==> src/rtl/encoder_pkg.sv <==
// Shared types and the quadrature Gray-code sequence for the encoder block.
package encoder_pkg;

    typedef logic [1:0] ab_t;

    localparam ab_t AB_00 = 2'b00;
    localparam ab_t AB_01 = 2'b01;
    localparam ab_t AB_11 = 2'b11;
    localparam ab_t AB_10 = 2'b10;

    typedef enum logic {
        DIR_DOWN = 1'b0,
        DIR_UP   = 1'b1
    } dir_t;

    // Clockwise successor in {A,B} order: 00 -> 01 -> 11 -> 10 -> 00.
    function automatic ab_t next_up(input ab_t ab);
        case (ab)
            AB_00:   next_up = AB_01;
            AB_01:   next_up = AB_11;
            AB_11:   next_up = AB_10;
            default: next_up = AB_00;
        endcase
    endfunction

endpackage

==> src/rtl/encoder_sync_filter.sv <==
// One encoder channel: multi-flop synchroniser, plus a stability filter when
// ENCODER_FILTER_EN is defined.
module encoder_sync_filter #(
    parameter int SYNC_STAGES = 2
`ifdef ENCODER_FILTER_EN
    , parameter int FILTER_LEN = 4
`endif
) (
    input  logic clk,
    input  logic rst_n,
    input  logic din,
    output logic dout
);

    logic [SYNC_STAGES-1:0] sync_q, sync_d;

    always_comb sync_d = {sync_q[SYNC_STAGES-2:0], din};

    always_ff @(posedge clk or negedge rst_n) begin
        if (!rst_n) sync_q <= '0;
        else        sync_q <= sync_d;
    end

`ifdef ENCODER_FILTER_EN
    localparam int FW = $clog2(FILTER_LEN) + 1;

    logic [FW-1:0] cnt_q, cnt_d;
    logic          filt_q, filt_d;

    // cnt tracks how long the synchronised input has disagreed with the output.
    always_comb begin
        cnt_d  = cnt_q;
        filt_d = filt_q;
        if (sync_q[SYNC_STAGES-1] == filt_q) begin
            cnt_d = '0;
        end else if (cnt_q == FW'(FILTER_LEN - 1)) begin
            filt_d = sync_q[SYNC_STAGES-1];
            cnt_d  = '0;
        end else begin
            cnt_d = cnt_q + 1'b1;
        end
    end

    always_ff @(posedge clk or negedge rst_n) begin
        if (!rst_n) begin
            cnt_q  <= '0;
            filt_q <= 1'b0;
        end else begin
            cnt_q  <= cnt_d;
            filt_q <= filt_d;
        end
    end

    assign dout = filt_q;
`else
    assign dout = sync_q[SYNC_STAGES-1];
`endif

endmodule

==> src/rtl/encoder.sv <==
// Quadrature A/B decoder with 4x counting, illegal-transition flags and arming.
// Optional glitch filter on each channel: ENCODER_FILTER_EN.
module encoder
    import encoder_pkg::*;
#(
    parameter int CNT_W       = 16,
    parameter int SYNC_STAGES = 2,
    parameter int FILTER_LEN  = 4
) (
    input  logic             clk,
    input  logic             rst_n,
    input  logic             enc_a,
    input  logic             enc_b,
    input  logic             clr,
    output logic [CNT_W-1:0] position,
    output logic             step,
    output logic             dir,
    output logic             err,
    output logic             err_flag
);

`ifdef ENCODER_FILTER_EN
    localparam int FILT_EN = 1;
`else
    localparam int FILT_EN = 0;
`endif
    // Long enough for reset-time pin levels to reach prev without being decoded.
    localparam int ARM_CYCLES = SYNC_STAGES + 1 + FILT_EN * FILTER_LEN;
    localparam int AW         = $clog2(ARM_CYCLES + 1);

    logic a_s, b_s;
    ab_t  s;

    encoder_sync_filter #(
        .SYNC_STAGES(SYNC_STAGES)
`ifdef ENCODER_FILTER_EN
        , .FILTER_LEN(FILTER_LEN)
`endif
    ) u_sync_a (.clk(clk), .rst_n(rst_n), .din(enc_a), .dout(a_s));

    encoder_sync_filter #(
        .SYNC_STAGES(SYNC_STAGES)
`ifdef ENCODER_FILTER_EN
        , .FILTER_LEN(FILTER_LEN)
`endif
    ) u_sync_b (.clk(clk), .rst_n(rst_n), .din(enc_b), .dout(b_s));

    assign s = {a_s, b_s};

    ab_t              prev_q, prev_d;
    logic [AW-1:0]    arm_q, arm_d;
    logic [CNT_W-1:0] pos_q, pos_d;
    logic             step_q, step_d;
    dir_t             dir_q, dir_d;
    logic             err_q, err_d;
    logic             err_flag_q, err_flag_d;
    logic             armed, is_up, is_dn, is_bad;

    always_comb begin
        prev_d     = s;
        arm_d      = arm_q;
        pos_d      = pos_q;
        step_d     = 1'b0;
        dir_d      = dir_q;
        err_d      = 1'b0;
        err_flag_d = err_flag_q;

        armed  = (arm_q == AW'(ARM_CYCLES));
        is_up  = (s == next_up(prev_q));
        is_dn  = (prev_q == next_up(s));
        is_bad = (s == ~prev_q);

        if (!armed) begin
            arm_d = arm_q + 1'b1;
        end else if (is_up) begin
            pos_d  = pos_q + 1'b1;
            step_d = 1'b1;
            dir_d  = DIR_UP;
        end else if (is_dn) begin
            pos_d  = pos_q - 1'b1;
            step_d = 1'b1;
            dir_d  = DIR_DOWN;
        end else if (is_bad) begin
            err_d      = 1'b1;
            err_flag_d = 1'b1;
        end

        // Clear wins over counting; an illegal edge in the same cycle still latches.
        if (clr) begin
            pos_d      = '0;
            err_flag_d = err_d;
        end
    end

    always_ff @(posedge clk or negedge rst_n) begin
        if (!rst_n) begin
            prev_q     <= AB_00;
            arm_q      <= '0;
            pos_q      <= '0;
            step_q     <= 1'b0;
            dir_q      <= DIR_DOWN;
            err_q      <= 1'b0;
            err_flag_q <= 1'b0;
        end else begin
            prev_q     <= prev_d;
            arm_q      <= arm_d;
            pos_q      <= pos_d;
            step_q     <= step_d;
            dir_q      <= dir_d;
            err_q      <= err_d;
            err_flag_q <= err_flag_d;
        end
    end

    assign position = pos_q;
    assign step     = step_q;
    assign dir      = dir_q;
    assign err      = err_q;
    assign err_flag = err_flag_q;

endmodule

==> config.mk <==
export PLATFORM = asap7
export DESIGN_NAME = encoder
export DESIGN_NICKNAME = d
export VERILOG_FILES = /design/src/rtl/encoder_pkg.sv /design/src/rtl/encoder_sync_filter.sv /design/src/rtl/encoder.sv
export SDC_FILE = /design/constraint.sdc
export NUM_CORES = 1
export LEC_CHECK = 0
export CELL_PAD_IN_SITES_DETAIL_PLACEMENT = 1
export CELL_PAD_IN_SITES_GLOBAL_PLACEMENT = 1
export CORE_UTILIZATION = 45
export CORNER = TC
export CTS_BUF_LIST = BUFx8_ASAP7_75t_R
export DETAILED_ROUTE_END_ITERATION = 16
export DONT_BUFFER_PORTS = 1
export GPL_ROUTABILITY_DRIVEN = 1
export PLACE_DENSITY = 0.76
export SYNTH_ARGS = -nofsm -noshare
export SYNTH_HDL_FRONTEND = slang
export SYNTH_SLANG_ARGS = --single-unit
==> constraint.sdc <==
# times in ps, capacitances in fF
create_clock -name clk -period 813 [get_ports clk]
set_clock_uncertainty 15 [all_clocks]
set_input_delay 40.65 -clock clk [delete_from_list [all_inputs] [get_ports clk]]
set_output_delay 40.65 -clock clk [all_outputs]
set_load 1 [all_outputs]
==> asap7_excerpts/config.mk <==
# Some lines of asap7/config.mk
# The design's config.mk overrides what is set with ?=.
export DONT_USE_CELLS          = *x1p*_ASAP7* *xp*_ASAP7*
export DONT_USE_CELLS          += SDF* ICG*
export IO_PLACER_H             ?= M4
export IO_PLACER_V             ?= M5
export MIN_ROUTING_LAYER       ?= M2
export MIN_CLK_ROUTING_LAYER   ?= M4
export MAX_ROUTING_LAYER       ?= M7
==> asap7_excerpts/tech.lef <==
# Some lines of asap7/lef/asap7_tech_1x_201209.lef
LAYER M2
  TYPE ROUTING ;
  DIRECTION HORIZONTAL ;
  WIDTH 0.018 ;
  PITCH 0.045 0.036 ;
END M2
LAYER M3
  TYPE ROUTING ;
  DIRECTION VERTICAL ;
  PITCH 0.036 ;
  WIDTH 0.018 ;
END M3
LAYER M4
  TYPE ROUTING ;
  DIRECTION HORIZONTAL ;
  PITCH 0.048 ;
  WIDTH 0.024 ;
END M4
LAYER M5
  TYPE ROUTING ;
  DIRECTION VERTICAL ;
  PITCH 0.048 ;
  WIDTH 0.024 ;
END M5
LAYER M6
  TYPE ROUTING ;
  DIRECTION HORIZONTAL ;
  PITCH 0.064 ;
  WIDTH 0.032 ;
END M6
LAYER M7
  TYPE ROUTING ;
  DIRECTION VERTICAL ;
  PITCH 0.064 ;
  WIDTH 0.032 ;
  TYPE ROUTING ;
  DIRECTION VERTICAL ;
END M7
# Some lines of asap7/lef/asap7sc7p5t_28_R_1x_220121a.lef
SITE asap7sc7p5t
  CLASS CORE ;
  SIZE 0.054 BY 0.270 ;
END asap7sc7p5t
==> asap7_excerpts/setRC.tcl <==
# Some lines of asap7/setRC.tcl
# kohm/um and fF/um, for estimates until the routed wires are extracted.
set_layer_rc -layer M2 -resistance 4.62311E-02 -capacitance 1.84542E-01
set_layer_rc -layer M3 -resistance 3.63251E-02 -capacitance 1.53955E-01
set_layer_rc -layer M4 -resistance 2.03083E-02 -capacitance 1.89434E-01
set_layer_rc -layer M5 -resistance 1.93005E-02 -capacitance 1.71593E-01
set_layer_rc -layer M6 -resistance 1.18619E-02 -capacitance 1.76146E-01
set_layer_rc -layer M7 -resistance 1.25311E-02 -capacitance 1.47030E-01
set_wire_rc -signal -resistance 3.23151E-02 -capacitance 1.73323E-01
set_wire_rc -clock -resistance 5.13971E-02 -capacitance 1.44549E-01
==> asap7_excerpts/cells.lib <==
/* Excerpt of the cell library that the flow read, with its values unchanged. It holds, for a
   selection of cell families, the type with the most instances after synthesis of run 1. It also
   covers part of the worst setup path after layout of run 1. Delay tables are given for some arcs
   of that path. Where several tables fit an arc's edges, the slowest sets its delay; tables that
   set no delay on this path are left out. Further tables are examples, with their first few index
   points only. Units and nominal conditions, the same in each file, are given once. Other cells,
   attributes and tables are omitted. */
/* asap7/lib/NLDM/asap7sc7p5t_INVBUF_RVT_TT_nldm_220122.lib.gz */
library (asap7sc7p5t_INVBUF_RVT_TT_nldm_211120) {
  delay_model : table_lookup;
  capacitive_load_unit (1,ff);
  leakage_power_unit : "1pW";
  time_unit : "1ps";
  voltage_unit : "1V";
  input_threshold_pct_fall : 50;
  input_threshold_pct_rise : 50;
  nom_temperature : 25;
  nom_voltage : 0.7;
  output_threshold_pct_fall : 50;
  output_threshold_pct_rise : 50;
  slew_lower_threshold_pct_fall : 10;
  slew_lower_threshold_pct_rise : 10;
  slew_upper_threshold_pct_fall : 90;
  slew_upper_threshold_pct_rise : 90;
  operating_conditions (PVT_0P7V_25C) {
    process : 1;
    temperature : 25;
    voltage : 0.7;
  }
  power_lut_template (power_template_7x7_x1) {
    variable_1 : input_transition_time;
    variable_2 : total_output_net_capacitance;
  }
  cell (INVx1_ASAP7_75t_R) {
    area : 0.04374;
    leakage_power () {
      value : 51.1588;
    }
    pin (Y) {
      direction : output;
      function : "!A";
      internal_power () {
        related_pin : "A";
        rise_power (power_template_7x7_x1) {
          index_1 ("5, 10");
          index_2 ("0.72, 1.44, 2.88");
          values ( \
            "0.121576, 0.124757, 0.126906", \
            "0.116237, 0.119238, 0.120157" \
          );
        }
      }
    }
    pin (A) {
      direction : input;
      capacitance : 0.619928;
      rise_capacitance : 0.619928;
      fall_capacitance : 0.619647;
    }
  }
}
/* asap7/lib/NLDM/asap7sc7p5t_OA_RVT_TT_nldm_211120.lib.gz */
library (asap7sc7p5t_OA_RVT_TT_nldm_211120) {
  lu_table_template (delay_template_7x7_x1) {
    variable_1 : input_net_transition;
    variable_2 : total_output_net_capacitance;
  }
  cell (OA21x2_ASAP7_75t_R) {
    area : 0.10206;
    pin (Y) {
      direction : output;
      function : "(A1 * B) + (A2 * B)";
      timing () {
        related_pin : "A1";
        timing_sense : positive_unate;
        timing_type : combinational;
        cell_rise (delay_template_7x7_x1) {
          index_1 ("5, 10, 20, 40, 80, 160, 320");
          index_2 ("1.44, 2.88, 5.76, 11.52, 23.04, 46.08, 92.16");
          values ( \
            "21.0349, 24.7127, 31.0961, 42.888, 65.8592, 111.526, 202.702", \
            "22.5516, 26.2269, 32.6024, 44.4034, 67.3865, 113.053, 204.213", \
            "25.8528, 29.4723, 35.859, 47.6353, 70.6087, 116.278, 207.46", \
            "31.4207, 35.1185, 41.488, 53.3278, 76.3307, 122.024, 213.208", \
            "39.0918, 42.889, 49.3248, 61.2205, 84.3366, 130.022, 221.215", \
            "49.5126, 53.5061, 60.0619, 71.9549, 95.0135, 140.977, 232.102", \
            "62.9081, 67.4055, 74.4146, 86.3333, 109.276, 155.125, 246.276" \
          );
        }
      }
    }
    pin (A1) {
      direction : input;
      capacitance : 0.554684;
      rise_capacitance : 0.547145;
      fall_capacitance : 0.554684;
    }
    pin (A2) {
      direction : input;
      capacitance : 0.584891;
      rise_capacitance : 0.583924;
      fall_capacitance : 0.584891;
    }
    pin (B) {
      direction : input;
      capacitance : 0.572654;
      rise_capacitance : 0.572654;
      fall_capacitance : 0.565111;
    }
  }
}
/* asap7/lib/NLDM/asap7sc7p5t_SEQ_RVT_TT_nldm_220123.lib */
library (asap7sc7p5t_SEQ_RVT_TT_nldm_220123) {
  power_lut_template (passive_power_template_7x1) {
    variable_1 : input_transition_time;
  }
  cell (DFFASRHQNx1_ASAP7_75t_R) {
    area : 0.37908;
    leakage_power () {
      value : 288.555;
    }
    pin (QN) {
      direction : output;
      function : "IQN";
    }
    pin (CLK) {
      direction : input;
      capacitance : 0.462899;
      rise_capacitance : 0.462899;
      fall_capacitance : 0.461096;
      internal_power () {
        when : "(!D * !RESETN * !SETN * !QN)";
        rise_power (passive_power_template_7x1) {
          index_1 ("5, 10");
          values ( \
            "0.267014, 0.264108" \
          );
        }
      }
    }
    pin (D) {
      direction : input;
      capacitance : 0.561679;
      rise_capacitance : 0.561679;
      fall_capacitance : 0.558755;
    }
    pin (RESETN) {
      direction : input;
      capacitance : 0.73979;
      rise_capacitance : 0.73979;
      fall_capacitance : 0.737324;
    }
    pin (SETN) {
      direction : input;
      capacitance : 1.07945;
      rise_capacitance : 1.07724;
      fall_capacitance : 1.07945;
    }
    ff (IQN,IQNN) {
      clear : "!SETN";
      clocked_on : "CLK";
      next_state : "!D";
      preset : "!RESETN";
    }
  }
}
/* asap7/lib/NLDM/asap7sc7p5t_SIMPLE_RVT_TT_nldm_211120.lib.gz */
library (asap7sc7p5t_SIMPLE_RVT_TT_nldm_211120) {
  lu_table_template (delay_template_7x7_x1) {
    variable_1 : input_net_transition;
    variable_2 : total_output_net_capacitance;
  }
  cell (AND4x1_ASAP7_75t_R) {
    area : 0.10206;
    leakage_power () {
      value : 92.1278;
    }
    pin (Y) {
      direction : output;
      function : "(A * B * C * D)";
      timing () {
        related_pin : "D";
        timing_sense : positive_unate;
        timing_type : combinational;
        cell_rise (delay_template_7x7_x1) {
          index_1 ("5, 10, 20, 40, 80, 160, 320");
          index_2 ("0.72, 1.44, 2.88, 5.76, 11.52, 23.04, 46.08");
          values ( \
            "29.5886, 33.749, 40.7354, 53.0173, 76.1411, 121.677, 212.504", \
            "30.4969, 34.6569, 41.6379, 53.9234, 77.0467, 122.586, 213.414", \
            "32.0554, 36.2086, 43.1849, 55.4628, 78.6047, 124.145, 214.974", \
            "34.6562, 38.8643, 45.865, 58.1706, 81.3226, 126.866, 217.701", \
            "38.5655, 42.8539, 50.0161, 62.5208, 85.8363, 131.424, 222.226", \
            "44.3207, 48.7929, 56.1568, 68.806, 92.2608, 138.17, 229.015", \
            "52.2976, 57.1565, 64.9363, 77.9742, 101.703, 147.589, 238.849" \
          );
        }
      }
    }
    pin (A) {
      direction : input;
      capacitance : 0.59462;
      rise_capacitance : 0.593463;
      fall_capacitance : 0.59462;
    }
    pin (B) {
      direction : input;
      capacitance : 0.552521;
      rise_capacitance : 0.552521;
      fall_capacitance : 0.541169;
    }
    pin (C) {
      direction : input;
      capacitance : 0.549304;
      rise_capacitance : 0.549304;
      fall_capacitance : 0.53609;
    }
    pin (D) {
      direction : input;
      capacitance : 0.567779;
      rise_capacitance : 0.567779;
      fall_capacitance : 0.554802;
    }
  }
  cell (XNOR2x1_ASAP7_75t_R) {
    area : 0.17496;
    pin (Y) {
      direction : output;
      function : "(A * B) + (!A * !B)";
      timing () {
        related_pin : "A";
        timing_sense : positive_unate;
        timing_type : combinational;
        when : "B";
        cell_fall (delay_template_7x7_x1) {
          index_1 ("5, 10, 20, 40, 80, 160, 320");
          index_2 ("0.72, 1.44, 2.88, 5.76, 11.52, 23.04, 46.08");
          values ( \
            "17.6996, 19.9394, 24.0637, 32.0966, 48.2442, 80.7502, 145.909", \
            "19.3918, 21.6212, 25.8281, 33.9543, 50.0417, 82.5506, 147.715", \
            "22.6639, 24.9484, 29.152, 37.3107, 53.5036, 86.0182, 151.183", \
            "27.9816, 30.2574, 34.5572, 42.8573, 59.1928, 91.6525, 156.847", \
            "35.312, 37.8061, 42.2731, 50.5731, 66.8038, 99.382, 164.512", \
            "45.2438, 47.9869, 52.6594, 61.1154, 77.5503, 110.139, 175.076", \
            "58.4098, 61.5383, 66.6368, 75.4158, 91.9182, 124.48, 189.388" \
          );
        }
      }
    }
    pin (A) {
      direction : input;
      capacitance : 1.51956;
      rise_capacitance : 1.48636;
      fall_capacitance : 1.51956;
    }
    pin (B) {
      direction : input;
      capacitance : 1.51635;
      rise_capacitance : 1.50544;
      fall_capacitance : 1.51635;
    }
  }
}
# Yosys cells after proc, flatten, opt, wreduce, memory -nomap -nowiden
# Cells that the tools add are included.
# totals
wordCells	52
memories	0
latchBits	0
regBits	28
rom_bits	0
ramBits	0
input_bits	5
output_inout_bits	20
# classes
bitwise_logic	1
magnitude_cmp	0
mul	0
n_reduce_logical	9
n_mux	20
eq_ne	10
shifts	0
addsub	3
n_div	0
# op_table
op	n
$mux 16	4
$add 16x1->16 const B	1
$sub 16x1->16 const B	1
$mux 1	14
$pmux 2 s3	2
$eq 2x2->1	3
$eq 2x2->1 const B	3
$reduce_bool 2->1	3
$eq 2x1->1 const B	2
$logic_not 2->1	2
$ne 2x2->1 const B	2
$reduce_and 2->1	2
$reduce_and 4->1	1
$reduce_bool 3->1	1
$add 2x1->2 const B	1
$not 2->2	1

# Longest topological paths before layout
# Gate-level depths: netlist of run 1.
# depth
ltp_word	7
mapped_depth	11

# Modules after synthesis
# Synthesis of run 1 repeated with hierarchy kept, for this count alone.
# hier_totals
hier_cells	209
area_unflattened_um2	28.329
# by_module_without_submodules
mod	cells_each	area_each_um2	n_inst
encoder	199	26.434	1
encoder_sync_filter	5	0.948	2

# Worst setup path after synthesis of run 1
# OpenSTA, ideal clock, no wires.
# synth_timing
path_type	register to register
start	reg u_sync_b.sync_q[1]
end	reg pos_q[14], in the netlist position[14]
setup_slack_ps	382.9
synth_period_minus_slack_ps	430.1
arrival_time_ps	396.5
stages_incl_launch_ff	12
path_cell_list	DFFASRHQNx1 -> XNOR2x1 -> NOR2x2 -> INVx2 -> BUFx6f -> FAx1 -> AND5x1 -> AND4x1 -> AND5x1 -> OA21x2 -> XNOR2x1 -> AND2x4
# synth_between
elab_chain_cells	5
elab_cells_between_ends	11
cone_classes	4 x eq/ne; 4 x mux; 3 x reduce/logical
# synth_lines
element	line	source
start, declared	encoder_sync_filter.sv:15	logic [SYNC_STAGES-1:0] sync_q, sync_d;
start signal, assigned	encoder_sync_filter.sv:21	else sync_q <= sync_d;
$eq 2x2->1 (tied with other cells)	encoder_pkg.sv:18	case (ab)
$pmux 2 s3	encoder_pkg.sv:18	
$eq 2x2->1	encoder.sv:70	is_dn = (prev_q == next_up(s));
$reduce_bool 3->1 (no line)	n/a	
$reduce_and 2->1 (no line)	n/a	
end signal, assigned	encoder.sv:107	pos_q <= pos_d;
end, declared	encoder.sv:52	logic [CNT_W-1:0] pos_q, pos_d;
# Parallel ways exist; a longest one is shown, timed or not. The select of a mux whose other input is x is not followed.
# A chain may end at the register's enable or synchronous reset.

# Worst setup path in the final report of run 1
# Same ends and word-level chain as after synthesis.

# The excerpt's cells in the synthesized netlist of run 1
# synth_cells_by_type
cell_type	n	total_area_um2
INVx1	29	1.268
DFFASRHQNx1	28	10.614
AND4x1	12	1.225
OA21x2	12	1.225
XNOR2x1	6	1.050
types not in the excerpt (27)	103	11.168
total	190	26.550

# Slew, load and delay along the final worst setup path of run 1
# Extracted parasitics: loads include the wires, and delays are computed at the effective capacitance, not at the whole load.
# layout_launch
path_type	register to register
launch_clk_at_ps	47.0
# layout_arcs
cell_type	arc	edges	input_wire_delay_ps	in_slew_ps	output_load_fF	arc_delay_ps	out_arrival_ps
DFFASRHQNx1	CLK -> QN	rise -> fall	0.0	19.4	3.25	73.8	120.8
XNOR2x1	A -> Y	fall -> fall	0.2	41.1	3.28	35.8	156.8
NOR2x2	A -> Y	fall -> rise	0.3	29.9	12.91	38.3	195.4
INVx2	A -> Y	rise -> fall	1.7	63.7	11.58	40.5	237.7
FAx1	CI -> CON	fall -> rise	2.6	54.3	3.97	60.2	300.4
AND5x1	E -> Y	rise -> rise	0.4	91.6	1.91	54.8	355.7
AND4x1	D -> Y	rise -> rise	0.2	27.5	1.59	37.8	393.6
AND5x1	D -> Y	rise -> rise	0.3	23.7	0.58	42.4	436.3
OA21x2	A1 -> Y	rise -> rise	0.0	17.0	1.54	25.1	461.5
XNOR2x1	B -> Y	rise -> rise	0.1	13.9	1.14	22.6	484.1
AND2x4	B -> Y	rise -> rise	0.1	25.5	0.72	22.0	506.3
# layout_path_end
arrival_time_ps	506.3
t_required_ps	829.8
setup_slack_ps	323.5

==> metrics.txt, run 1 <==
# TYPE chip_impl_metric gauge
chip_impl_metric{name="cts-buffers-inserted",unit=""} 3
chip_impl_metric{name="syn_inst",unit=""} 190
chip_impl_metric{name="tns",unit="ps"} 0
chip_impl_info{name="rsz0062_at_grt",value="no"} 1
chip_impl_info{name="critPathSlowestCell",value="DFFASRHQNx1"} 1
chip_impl_metric{name="syn2layout_area_growth",unit="%"} 8.40
chip_impl_info{name="worstSetupEndpointType",value="flip-flop"} 1
chip_impl_metric{name="design.core.area",unit="um^2"} 57.6
chip_impl_metric{name="critical_path_buf_inv_count",unit=""} 1
chip_impl_metric{name="synthArstFlopShare",unit="%"} 100
chip_impl_info{name="critical_path_class",value="reg2reg"} 1
chip_impl_metric{name="timing.max_cap.violations",unit=""} 0
chip_impl_metric{name="final-setup-viol-count",unit=""} 0
chip_impl_info{name="cts.root.buffer_cell",value="BUFx8"} 1
chip_impl_metric{name="dr.first_iter.drc_count",unit=""} 30
chip_impl_metric{name="max_clk_rate",unit="GHz"} 2.04
chip_impl_metric{name="globalplace.congestion",unit=""} 0.560
chip_impl_info{name="tritoncts",value="done"} 1
chip_impl_metric{name="firstDrtPassIters",unit=""} 2
chip_impl_metric{name="count_of_final_hold_check_violations",unit=""} 0
chip_impl_metric{name="buffer_ports.inserted",unit=""} 0
chip_impl_metric{name="nFillCells",unit=""} 391
chip_impl_info{name="ys_top_cells_by_area",value="DFFASRHQNx1 (40%), XNOR2x2 (5.4%), INVx1 (4.8%), AND4x1 (4.6%), OA21x2 (4.6%)"} 1
chip_impl_metric{name="slew_headroom",unit="%"} 61.5
chip_impl_metric{name="post-route-drc-count",unit=""} 0
chip_impl_metric{name="dr_total_vias",unit=""} 1689
chip_impl_metric{name="clockBufferDepth",unit=""} 2
chip_impl_metric{name="residual_overflow_from_global_routing",unit=""} 0
chip_impl_metric{name="clk-insertion-delay-late",unit="ps"} 47
chip_impl_info{name="crit_path_start_kind",value="flip-flop"} 1
chip_impl_metric{name="drtAntennaViolNets",unit=""} 0
chip_impl_metric{name="initial_utilization",unit="%"} 46.1
chip_impl_metric{name="post_route_cells_drive_above_1_share",unit="%"} 27.1
chip_impl_metric{name="postCtsResizedCells",unit=""} 0
chip_impl_metric{name="die-width",unit="um"} 9.68
chip_impl_metric{name="finalWirelength",unit="um"} 473
chip_impl_metric{name="wire_length_of_the_first_global_routing_pass",unit="um"} 779
chip_impl_metric{name="clk_pin_slew_worst_paths",unit="ps"} 19
chip_impl_metric{name="timing.final.crit_period",unit="ps"} 490
chip_impl_metric{name="rows",unit=""} 28
chip_impl_info{name="cp_cell_sequence",value="XNOR2x1 -> NOR2x2 -> INVx2 -> FAx1 -> AND5x1 -> AND4x1 -> AND5x1 -> OA21x2 -> XNOR2x1 -> AND2x4"} 1
chip_impl_metric{name="insertedDiodeCount",unit=""} 0
chip_impl_metric{name="first_global_vias",unit=""} 1672
chip_impl_metric{name="worst-endpoint-arrival",unit="ps"} 506
chip_impl_info{name="critPathTopFamily",value="simple AND/OR/NAND/NOR gates"} 1
chip_impl_metric{name="static-leakage-power",unit="nW"} 18.7
chip_impl_metric{name="post-cts-setup-buffer-count",unit=""} 0
chip_impl_metric{name="cts.hold.buffers_added",unit=""} 8
chip_impl_metric{name="cts_max_level",unit=""} 1
chip_impl_metric{name="synth_area",unit="um^2"} 26.6
chip_impl_info{name="outcome",value="finished, final reports clean"} 1
chip_impl_metric{name="worst_path_largest_cell_delay",unit="ps"} 74
chip_impl_metric{name="pin_count",unit=""} 25
chip_impl_metric{name="die_area",unit="um^2"} 93.7
chip_impl_metric{name="max-vdd-ir-drop",unit="uV"} 1140
chip_impl_info{name="most_common_cell_after_layout_fill_and_taps_aside",value="INVx1"} 1
chip_impl_metric{name="cp_data_required_time",unit="ps"} 830
chip_impl_info{name="synthDominantAreaCellType",value="DFFASRHQNx1"} 1
chip_impl_metric{name="track_usage",unit="%"} 6.70
chip_impl_metric{name="timing.final.crit_share",unit="%"} 60.2
chip_impl_metric{name="maxSlewViolCount",unit=""} 0
chip_impl_metric{name="nNetsFinal",unit=""} 221
chip_impl_metric{name="grt_start_max_net_pins",unit=""} 29
chip_impl_metric{name="wl_per_cell",unit="um"} 1.75
chip_impl_info{name="final_cell_mix",value="INVx1 (29), DFFASRHQNx1 (28), TIEHIx1 (28)"} 1
chip_impl_metric{name="hpwlAfterDp",unit="um"} 337
chip_impl_info{name="kind_of_path_behind_the_tightest_hold_check",value="in2async"} 1
chip_impl_metric{name="routed_via_density",unit=""} 6.26
chip_impl_metric{name="synth.distinct_cells",unit=""} 32
chip_impl_metric{name="floorplan.die.height",unit="um"} 9.68
chip_impl_metric{name="synth_top_cell_area_share",unit="%"} 40.0
chip_impl_info{name="ys.flop_type",value="DFFASRHQNx1"} 1
chip_impl_metric{name="tritoncts_sinks",unit=""} 28
chip_impl_metric{name="fin_total_pwr",unit="mW"} 0.178
chip_impl_metric{name="synth_seq_cells",unit=""} 28
chip_impl_metric{name="power_density",unit="nW/um^2"} 6180
chip_impl_metric{name="worst_pin_slew",unit="ps"} 123
chip_impl_metric{name="synth_seq_area_share",unit="%"} 40.0
chip_impl_metric{name="critPathMaxFanout",unit=""} 16
chip_impl_metric{name="synth.yosys.warnings",unit=""} 1
chip_impl_metric{name="post_synth.cell_area_avg",unit="um^2"} 0.140
power breakdown:
part	leakage [nW]	internal [mW]	switching, mW
logic	13.3	0.0510	0.0372
registers	4.58	0.0446	0.0187
clock network	0.793	0.0132	0.0132
logic make-up (layout without fill, tap and decap cells):
kind of cell / Yosys count / after routing / synth area share, %
AND/OR/NAND/NOR: 68 / 68 / 24.9
buffers and inverters: 46 / 43 / 11.9
AO/OA/AOI/OAI: 28 / 28 / 11.1
flip-flops: 28 / 28 / 40.0
XOR/XNOR: 18 / 18 / 11.2
adder cells (fa/ha/maj): 1 / 1 / 0.769
other: 1 / 28 / 0.165
worst reg2reg max path: cells and delay by family (launching register included):
kind                     cells  stage delay [ps]
AND/OR/NAND/NOR              5              197
buffers and inverters        1               42
XOR/XNOR                     2               59
AO/OA/AOI/OAI                1               25
adder cells (fa/ha/maj)      1               63
flip-flops                   1               74
state kept, by name, summed over array words and instances, names as in the netlist:
name,cells
err,1
dir,1
err_flag,1
step,1
u_sync_a.sync_q,2
position,16
prev_q,2
arm_q,2
u_sync_b.sync_q,2
metal layers:
layer	global-route usage, %	wire [um]	up-vias
M5	2.11	15	0
M7	0	0	-
M1	-	-	636
M3	13.9	242	87
M2	14.6	170	953
M6	0	0	0
M4	1.89	44	13
cell usage after synthesis (6+ instances only):
cell and count:
AND4x1 12, OA21x2 12, AND2x2 12, NOR2x1 6, BUFx6f 6, DFFASRHQNx1 28
AND3x1 12, INVx1 29, XNOR2x1 6, XNOR2x2 9, AO21x1 7
final timing paths:
check / slack [ps] / endpoint / from / depth (start not counted)
worst max-delay path: 323 / position[14] / u_sync_b.sync_q[1] / 10
worst min-delay path: 11 / position[7] / rst_n / 2
worst max register to register: 323 / position[14] / u_sync_b.sync_q[1] / 10
worst min register to register: 32 / u_sync_b.sync_q[1] / u_sync_b.sync_q[0] / 1
max in group asynchronous: 744 / u_sync_a.sync_q[1] / rst_n / 2
min in group clk: 12 / u_sync_a.sync_q[0] / enc_a / 3
metrics by stage:
step                      hold WS, ps  setup slack, ps  std cells  cell area [um^2]  utilization (%)
after floorplan                  4.49              383        217              27.7                -
after global placement           5.28              343        258              27.6             47.9
after detailed placement         5.15              333        258              27.6             47.9
after CTS                        10.7              326        270              28.8             50.0
after global routing             10.0              310        270              28.8             50.0
final                            11.3              323        270              28.8             50.0
area by class of cell:
type	count	area, um^2	share of cell area, %
clock buffer	3	0.525	1.82
clock inverter	1	0.0729	0.253
inverter	31	1.39	4.81
multi-input combinational	115	12.7	44.3
sequential	28	10.6	36.9
tap	56	1.63	5.67
tie	28	1.22	4.26
timing repair buffer	8	0.583	2.03
Power figures use the tool's default switching activity.
==> inputs of run 2 (changes only) <==
Settings changed: PLACE_DENSITY 0.76 to 0.79.
Clock period 813 ps to 400 ps, I/O delays scaled along.
==> run 2 against run 1 <==
Compared with the run above: highest routed layer unchanged; flip-flop and latch count stayed put; via count up 4.5%; die area unchanged; sequential share of layout area decreased by 1.0 points; clock power increased by 100%; critical endpoint unchanged; global-route usage decreased by 0.060 points; maximum frequency up 25%; register-to-register slack got worse by 310 ps; count of clock-buffer cells in the layout stayed put; hold slack lost 6.0 ps.
==> metrics.txt, run 2 (synthesized netlist as in run 1, its figures left out) <==
# TYPE chip_impl_metric gauge
chip_impl_info{name="outcome",value="finished, final reports clean"} 1
chip_impl_metric{name="setup_slack",unit="ps"} 8.94
chip_impl_metric{name="sequential_cell_area",unit="um^2"} 10.6
chip_impl_metric{name="tritoncts_sinks",unit=""} 28
chip_impl_metric{name="dr.first_iter.drc_count",unit=""} 31
chip_impl_metric{name="initial_utilization",unit="%"} 46.1
chip_impl_metric{name="globalplace.congestion",unit=""} 0.515
chip_impl_metric{name="fin_total_pwr",unit="mW"} 0.365
chip_impl_metric{name="grt.m2_usage",unit="%"} 14.6
chip_impl_info{name="cp_cell_sequence",value="XNOR2x1 -> NOR2x2 -> INVx2 -> FAx1 -> AND5x1 -> AND4x1 -> AND5x1 -> OA21x2 -> XNOR2x1 -> AND2x4"} 1
chip_impl_metric{name="grt_start_max_net_pins",unit=""} 29
chip_impl_metric{name="maxSlewViolCount",unit=""} 0
chip_impl_metric{name="nNetsFinal",unit=""} 231
chip_impl_metric{name="post_route_cells_drive_above_1_share",unit="%"} 30.4
chip_impl_metric{name="largest_register_ff_count",unit=""} 16
chip_impl_metric{name="cts_max_level",unit=""} 1
chip_impl_metric{name="power.switching",unit="mW"} 0.140
chip_impl_info{name="most_common_cell_after_layout_fill_and_taps_aside",value="INVx1"} 1
chip_impl_info{name="crit_path_start_kind",value="flip-flop"} 1
chip_impl_info{name="most_used_routing_layer",value="M2"} 1
chip_impl_metric{name="timing.final.crit_period",unit="ps"} 391
chip_impl_info{name="cts.root.buffer_cell",value="BUFx8"} 1
chip_impl_metric{name="seq_power_share",unit="%"} 34.9
chip_impl_metric{name="dr_total_vias",unit=""} 1765
chip_impl_metric{name="count_of_final_hold_check_violations",unit=""} 0
chip_impl_metric{name="rows",unit=""} 28
chip_impl_metric{name="dpl_cell_area",unit="um^2"} 28.1
chip_impl_metric{name="static-leakage-power",unit="nW"} 19.8
chip_impl_metric{name="cts-buffers-inserted",unit=""} 3
chip_impl_metric{name="residual_overflow_from_global_routing",unit=""} 0
chip_impl_info{name="kind_of_path_behind_the_tightest_hold_check",value="in2async"} 1
chip_impl_metric{name="pin_count",unit=""} 25
chip_impl_metric{name="post-route-drc-count",unit=""} 0
chip_impl_metric{name="power.combinational.fraction",unit="%"} 50.3
chip_impl_metric{name="global_route.usage.m4",unit="%"} 2.30
chip_impl_metric{name="whs",unit="ps"} 5.31
chip_impl_metric{name="die_area",unit="um^2"} 93.7
chip_impl_metric{name="buffer_ports.inserted",unit=""} 0
chip_impl_metric{name="placement.setup.worst_slack",unit="ps"} 4.57
chip_impl_metric{name="power.switching_fraction",unit="%"} 38.5
chip_impl_metric{name="postCtsResizedCells",unit=""} 0
chip_impl_info{name="critical_path_class",value="reg2reg"} 1
chip_impl_metric{name="clockBufferDepth",unit=""} 2
chip_impl_metric{name="syn2layout_area_growth",unit="%"} 11.5
chip_impl_metric{name="drtAntennaViolNets",unit=""} 0
chip_impl_metric{name="slew_headroom",unit="%"} 62.0
chip_impl_metric{name="floorplan.die.height",unit="um"} 9.68
chip_impl_metric{name="worst_pin_slew",unit="ps"} 122
chip_impl_metric{name="first_global_vias",unit=""} 1636
chip_impl_metric{name="critPathMaxFanout",unit=""} 3
chip_impl_metric{name="critical_path_buf_inv_count",unit=""} 1
chip_impl_metric{name="firstDrtPassIters",unit=""} 3
chip_impl_metric{name="wl_per_cell",unit="um"} 1.69
chip_impl_metric{name="max_clk_rate",unit="GHz"} 2.56
chip_impl_metric{name="design.core.area",unit="um^2"} 57.6
chip_impl_metric{name="insertedDiodeCount",unit=""} 0
chip_impl_metric{name="clk_pin_slew_worst_paths",unit="ps"} 20
chip_impl_metric{name="share_of_total_power_in_the_clock_network",unit="%"} 14.8
chip_impl_metric{name="nFillCells",unit=""} 405
chip_impl_metric{name="finished_layout_cell_area",unit="um^2"} 29.6
chip_impl_metric{name="power.internal",unit="mW"} 0.224
chip_impl_info{name="critPathTopFamily",value="simple AND/OR/NAND/NOR gates"} 1
chip_impl_metric{name="hpwlAfterDp",unit="um"} 333
chip_impl_metric{name="clk-insertion-delay-late",unit="ps"} 47
chip_impl_metric{name="grt.m3_usage",unit="%"} 13.6
chip_impl_metric{name="track_usage",unit="%"} 6.64
chip_impl_metric{name="worst-endpoint-arrival",unit="ps"} 408
chip_impl_metric{name="finalWirelength",unit="um"} 474
chip_impl_metric{name="routed_via_density",unit=""} 6.30
chip_impl_info{name="worstSetupEndpointType",value="flip-flop"} 1
chip_impl_metric{name="max-vdd-ir-drop",unit="uV"} 2680
chip_impl_metric{name="timing.final.crit_share",unit="%"} 97.8
chip_impl_metric{name="worst_path_largest_cell_delay",unit="ps"} 70
chip_impl_metric{name="final-setup-viol-count",unit=""} 0
chip_impl_metric{name="power_density",unit="nW/um^2"} 12300
chip_impl_info{name="critPathSlowestCell",value="DFFASRHQNx1"} 1
chip_impl_metric{name="die-width",unit="um"} 9.68
chip_impl_info{name="tritoncts",value="done"} 1
chip_impl_metric{name="wire_length_of_the_first_global_routing_pass",unit="um"} 776
chip_impl_metric{name="area_of_the_multi_input_gates",unit="um^2"} 12.7
chip_impl_metric{name="timing.max_cap.violations",unit=""} 0
chip_impl_info{name="final_cell_mix",value="INVx1 (29), DFFASRHQNx1 (28), TIEHIx1 (28)"} 1
chip_impl_metric{name="cp_data_required_time",unit="ps"} 417
run 2: cell count changes in the layout (fill, tap and decap cells not counted):
cell   change
BUFx3      +7
BUFx2      +3
run 2: tightest hold or removal path: cells and delay by family:
family	cells	cell delay (ps)
buffers and inverters	3	86
run 2: cell type report:
class / instances / area share [%]
multi-input combinational: 115 / 43.0
clock inverter: 1 / 0.246
sequential: 28 / 35.8
tap: 56 / 5.51
tie: 28 / 4.14
inverter: 31 / 4.68
clock buffer: 3 / 1.77
timing repair buffer: 18 / 4.78
run 2: per-stage QoR:
stage | cells | utilization (%) | TNS [ps]
after global routing | 280 | 51.4 | -0.931
final | 280 | 51.4 | 0
after detailed placement | 264 | 48.9 | 0
after floorplan | 217 | - | -50.1
after global placement | 264 | 48.9 | 0
after CTS | 279 | 51.3 | 0
run 2: worst paths after layout:
check	from	end	slack [ps]	depth (start not counted)
worst max-delay path	prev_q[1]	position[14]	9	10
worst min register to register	u_sync_a.sync_q[0]	u_sync_a.sync_q[1]	31	1
worst max register to register	prev_q[1]	position[14]	9	10
worst min-delay path	rst_n	prev_q[0]	5	3
max in group asynchronous	rst_n	position[14]	338	3
min in group clk	enc_b	u_sync_b.sync_q[0]	8	4
run 2: power by group through the flow:
| stage | combinational (mW) | sequential, mW | clock, mW |
|---|---|---|---|
| detailed placement | 0.180 | 0.129 | 0 |
| floorplan | 0.207 | 0.104 | 0 |
| global route | 0.192 | 0.129 | 0.0567 |
| global placement | 0.179 | 0.129 | 0 |
| CTS | 0.184 | 0.127 | 0.0546 |
| finish | 0.183 | 0.127 | 0.0541 |
run 2: metal layers:
layer	part of all wire, %	wire length (um)
M2	38	182
M6	0	0
M5	2.5	12
M3	50	235
M4	9.3	44
M7	0	0
run 2: what timing repair did:
item	4_1_cts	5_1_grt
endpoints found under the hold margin	30	0
endpoints found under the setup margin	0	2
setup buffers	0	1
hold buffers	11	0
==> inputs of run 3 (changes only) <==
Clock period 400 ps to 316 ps, I/O delays scaled along.
==> run 3 against run 2 <==
Compared with the run above: the flow now finishes with violations (negative setup slack); sequential power is 15% higher; via count is 11% higher; hold slack worse by 3.3 ps; sequential share of layout area fell by 3.6 points.
==> metrics.txt, run 3 (synthesized netlist as in run 1, its figures left out) <==
# TYPE chip_impl_metric gauge
chip_impl_metric{name="syn2layout_area_growth",unit="%"} 24.2
chip_impl_metric{name="clk-insertion-delay-late",unit="ps"} 47
chip_impl_metric{name="slew_headroom",unit="%"} 59.4
chip_impl_metric{name="worst_pin_slew",unit="ps"} 130
chip_impl_metric{name="initial_utilization",unit="%"} 46.1
chip_impl_metric{name="firstDrtPassIters",unit=""} 2
chip_impl_metric{name="clockBufferDepth",unit=""} 2
chip_impl_metric{name="pin_count",unit=""} 25
chip_impl_metric{name="residual_overflow_from_global_routing",unit=""} 0
chip_impl_info{name="outcome",value="finished, violations left"} 1
chip_impl_metric{name="dr_total_vias",unit=""} 1955
chip_impl_metric{name="timing.final.crit_period",unit="ps"} 384
chip_impl_metric{name="wl_per_cell",unit="um"} 1.95
chip_impl_metric{name="clk_pin_slew_worst_paths",unit="ps"} 20
chip_impl_metric{name="static-leakage-power",unit="nW"} 24.9
chip_impl_metric{name="die-width",unit="um"} 9.68
chip_impl_info{name="worstSetupEndpointType",value="flip-flop"} 1
chip_impl_metric{name="place.detailed.instances",unit=""} 290
chip_impl_metric{name="buffer_ports.inserted",unit=""} 0
chip_impl_info{name="cp_cell_sequence",value="XNOR2x1 -> NOR2x2 -> INVx2 -> FAx1 -> AND5x1 -> AND4x1 -> AND5x1 -> OA21x2 -> XNOR2x1 -> AND2x4"} 1
chip_impl_metric{name="wire_length_of_the_first_global_routing_pass",unit="um"} 960
chip_impl_metric{name="routed_via_density",unit=""} 6.31
chip_impl_metric{name="cp_data_required_time",unit="ps"} 332
chip_impl_metric{name="nFillCells",unit=""} 423
chip_impl_metric{name="worst-endpoint-arrival",unit="ps"} 399
chip_impl_metric{name="tritoncts_sinks",unit=""} 28
chip_impl_metric{name="max_clk_rate",unit="GHz"} 2.61
chip_impl_metric{name="drtAntennaViolNets",unit=""} 0
chip_impl_metric{name="die_area",unit="um^2"} 93.7
chip_impl_metric{name="post_route_cells_drive_above_1_share",unit="%"} 39.8
chip_impl_metric{name="hpwlAfterDp",unit="um"} 425
chip_impl_info{name="kind_of_path_behind_the_tightest_hold_check",value="in2async"} 1
chip_impl_metric{name="rows",unit=""} 28
chip_impl_metric{name="final-setup-viol-count",unit=""} 12
chip_impl_metric{name="floorplan.die.height",unit="um"} 9.68
chip_impl_metric{name="nNetsFinal",unit=""} 261
chip_impl_metric{name="track_usage",unit="%"} 8.44
chip_impl_info{name="cts.root.buffer_cell",value="BUFx8"} 1
chip_impl_metric{name="timing.final.crit_share",unit="%"} 121
chip_impl_metric{name="grt_start_max_net_pins",unit=""} 29
chip_impl_info{name="final_cell_mix",value="BUFx3 (30), INVx1 (28), DFFASRHQNx1 (28), TIEHIx1 (28)"} 1
chip_impl_metric{name="globalplace.congestion",unit=""} 0.523
chip_impl_info{name="rsz0062_at_grt",value="yes"} 1
chip_impl_info{name="worst_r2r_startpoint",value="prev_q[1]"} 1
chip_impl_metric{name="cts_max_level",unit=""} 1
chip_impl_info{name="crit_path_start_kind",value="flip-flop"} 1
chip_impl_metric{name="maxSlewViolCount",unit=""} 0
chip_impl_metric{name="worst_path_largest_cell_delay",unit="ps"} 69
chip_impl_info{name="most_common_cell_after_layout_fill_and_taps_aside",value="BUFx3"} 1
chip_impl_metric{name="timing.max_cap.violations",unit=""} 0
chip_impl_metric{name="design.core.area",unit="um^2"} 57.6
chip_impl_info{name="tritoncts",value="done"} 1
chip_impl_metric{name="max-vdd-ir-drop",unit="uV"} 3700
chip_impl_info{name="failing_checks",value="negative setup slack"} 1
chip_impl_metric{name="cts-buffers-inserted",unit=""} 3
chip_impl_metric{name="tns",unit="ps"} -285
chip_impl_info{name="critPathSlowestCell",value="DFFASRHQNx1"} 1
chip_impl_metric{name="first_global_vias",unit=""} 1944
chip_impl_metric{name="insertedDiodeCount",unit=""} 0
chip_impl_info{name="r2r-end",value="position[14]"} 1
chip_impl_metric{name="largest_register_ff_count",unit=""} 16
chip_impl_metric{name="critPathMaxFanout",unit=""} 3
chip_impl_info{name="critical_path_class",value="reg2reg"} 1
chip_impl_metric{name="rr_worst_depth",unit=""} 10
chip_impl_metric{name="fin_cells",unit=""} 310
chip_impl_metric{name="dr.first_iter.drc_count",unit=""} 9
chip_impl_metric{name="setup_slack",unit="ps"} -67.5
chip_impl_metric{name="finalWirelength",unit="um"} 605
chip_impl_metric{name="count_of_final_hold_check_violations",unit=""} 0
chip_impl_metric{name="r2r_setup_slk",unit="ps"} -68
chip_impl_metric{name="post-route-drc-count",unit=""} 0
chip_impl_metric{name="power_density",unit="nW/um^2"} 15900
==> run 3: cell types whose count changed in the layout (fill, tap and decap cells not counted) <==
cell	delta
BUFx12f	+1
INVx3	+1
NAND2x1	-1
NAND2x2	+1
INVx1	-1
BUFx6f	+6
AND3x1	-1
BUFx3	+23
AND3x4	+1
==> run 3: area by class of cell <==
type | count | area (um^2) | share of cell area, %
Clock inverter | 1 | 0.0729 | 0.221
Clock buffer | 3 | 0.525 | 1.59
Inverter | 31 | 1.41 | 4.29
Sequential cell | 28 | 10.6 | 32.2
Tie cell | 28 | 1.22 | 3.72
Timing Repair Buffer | 48 | 4.56 | 13.8
Multi-Input combinational cell | 115 | 12.9 | 39.2
Tap cell | 56 | 1.63 | 4.95
==> run 3: critical path: cells and delay by family, from the launching register on <==
kind	cells	cell delay (ps)
AOI/OAI and AO/OA	1	25
and+or+nand+nor	5	161
DFF	1	69
adders and majority gates	1	31
xor gates and xnor gates	2	56
buffers and inverters	1	10
==> run 3: power by group <==
part,internal [mW],total [mW],switching [mW],leakage [nW]
logic,0.177,0.309,0.132,19.6
registers,0.115,0.146,0.0314,4.58
clock network,0.0339,0.0685,0.0346,0.793
total,0.326,0.523,0.198,24.9
==> run 3: worst max path at each step <==
stage / from / to / slack (ps) / cells past startpoint
2_1_floorplan: u_sync_b.sync_q[1] / position[14] / -113 / 11
3_3_place_gp: prev_q[0] / position[10] / -59 / 10
3_5_place_dp: u_sync_b.sync_q[1] / position[14] / -67 / 10
4_1_cts: prev_q[1] / position[14] / -62 / 10
5_1_grt: u_sync_b.sync_q[1] / position[14] / -78 / 10
6_report: prev_q[1] / position[14] / -68 / 10
==> run 3: layer usage <==
layer | wire, um | share of wire [%] | GRT usage, %
M2 | 208 | 34 | 16.8
M3 | 339 | 56 | 20.1
M4 | 46 | 7.6 | 1.80
M5 | 9 | 1.5 | 1.60
M6 | 0 | 0 | 0
M7 | 0 | 0 | 0
==> run 3: metrics by stage <==
stage | setup slack [ps] | power, mW | utilization, % | hold WS [ps] | area, um^2
final | -67.5 | 0.523 | 57.3 | 2.02 | 33.0
after global routing | -78.4 | 0.541 | 57.3 | 4.91 | 33.0
after CTS | -61.7 | 0.523 | 57.4 | 3.61 | 33.0
after detailed placement | -67.0 | 0.433 | 53.2 | -19.9 | 30.6
after global placement | -58.7 | 0.430 | 53.2 | -19.9 | 30.6
after floorplan | -113 | 0.393 | - | -20.4 | 27.7
==> run 3: what timing repair did <==
item / 4_1_cts / 5_1_grt
endpoints found under the hold margin: 30 / 0
hold buffers: 11 / 0
setup buffers: 10 / 4
pin swaps: 18 / 9
setup endpoints to repair: 12 / 17
gates resized for setup: 8 / 3
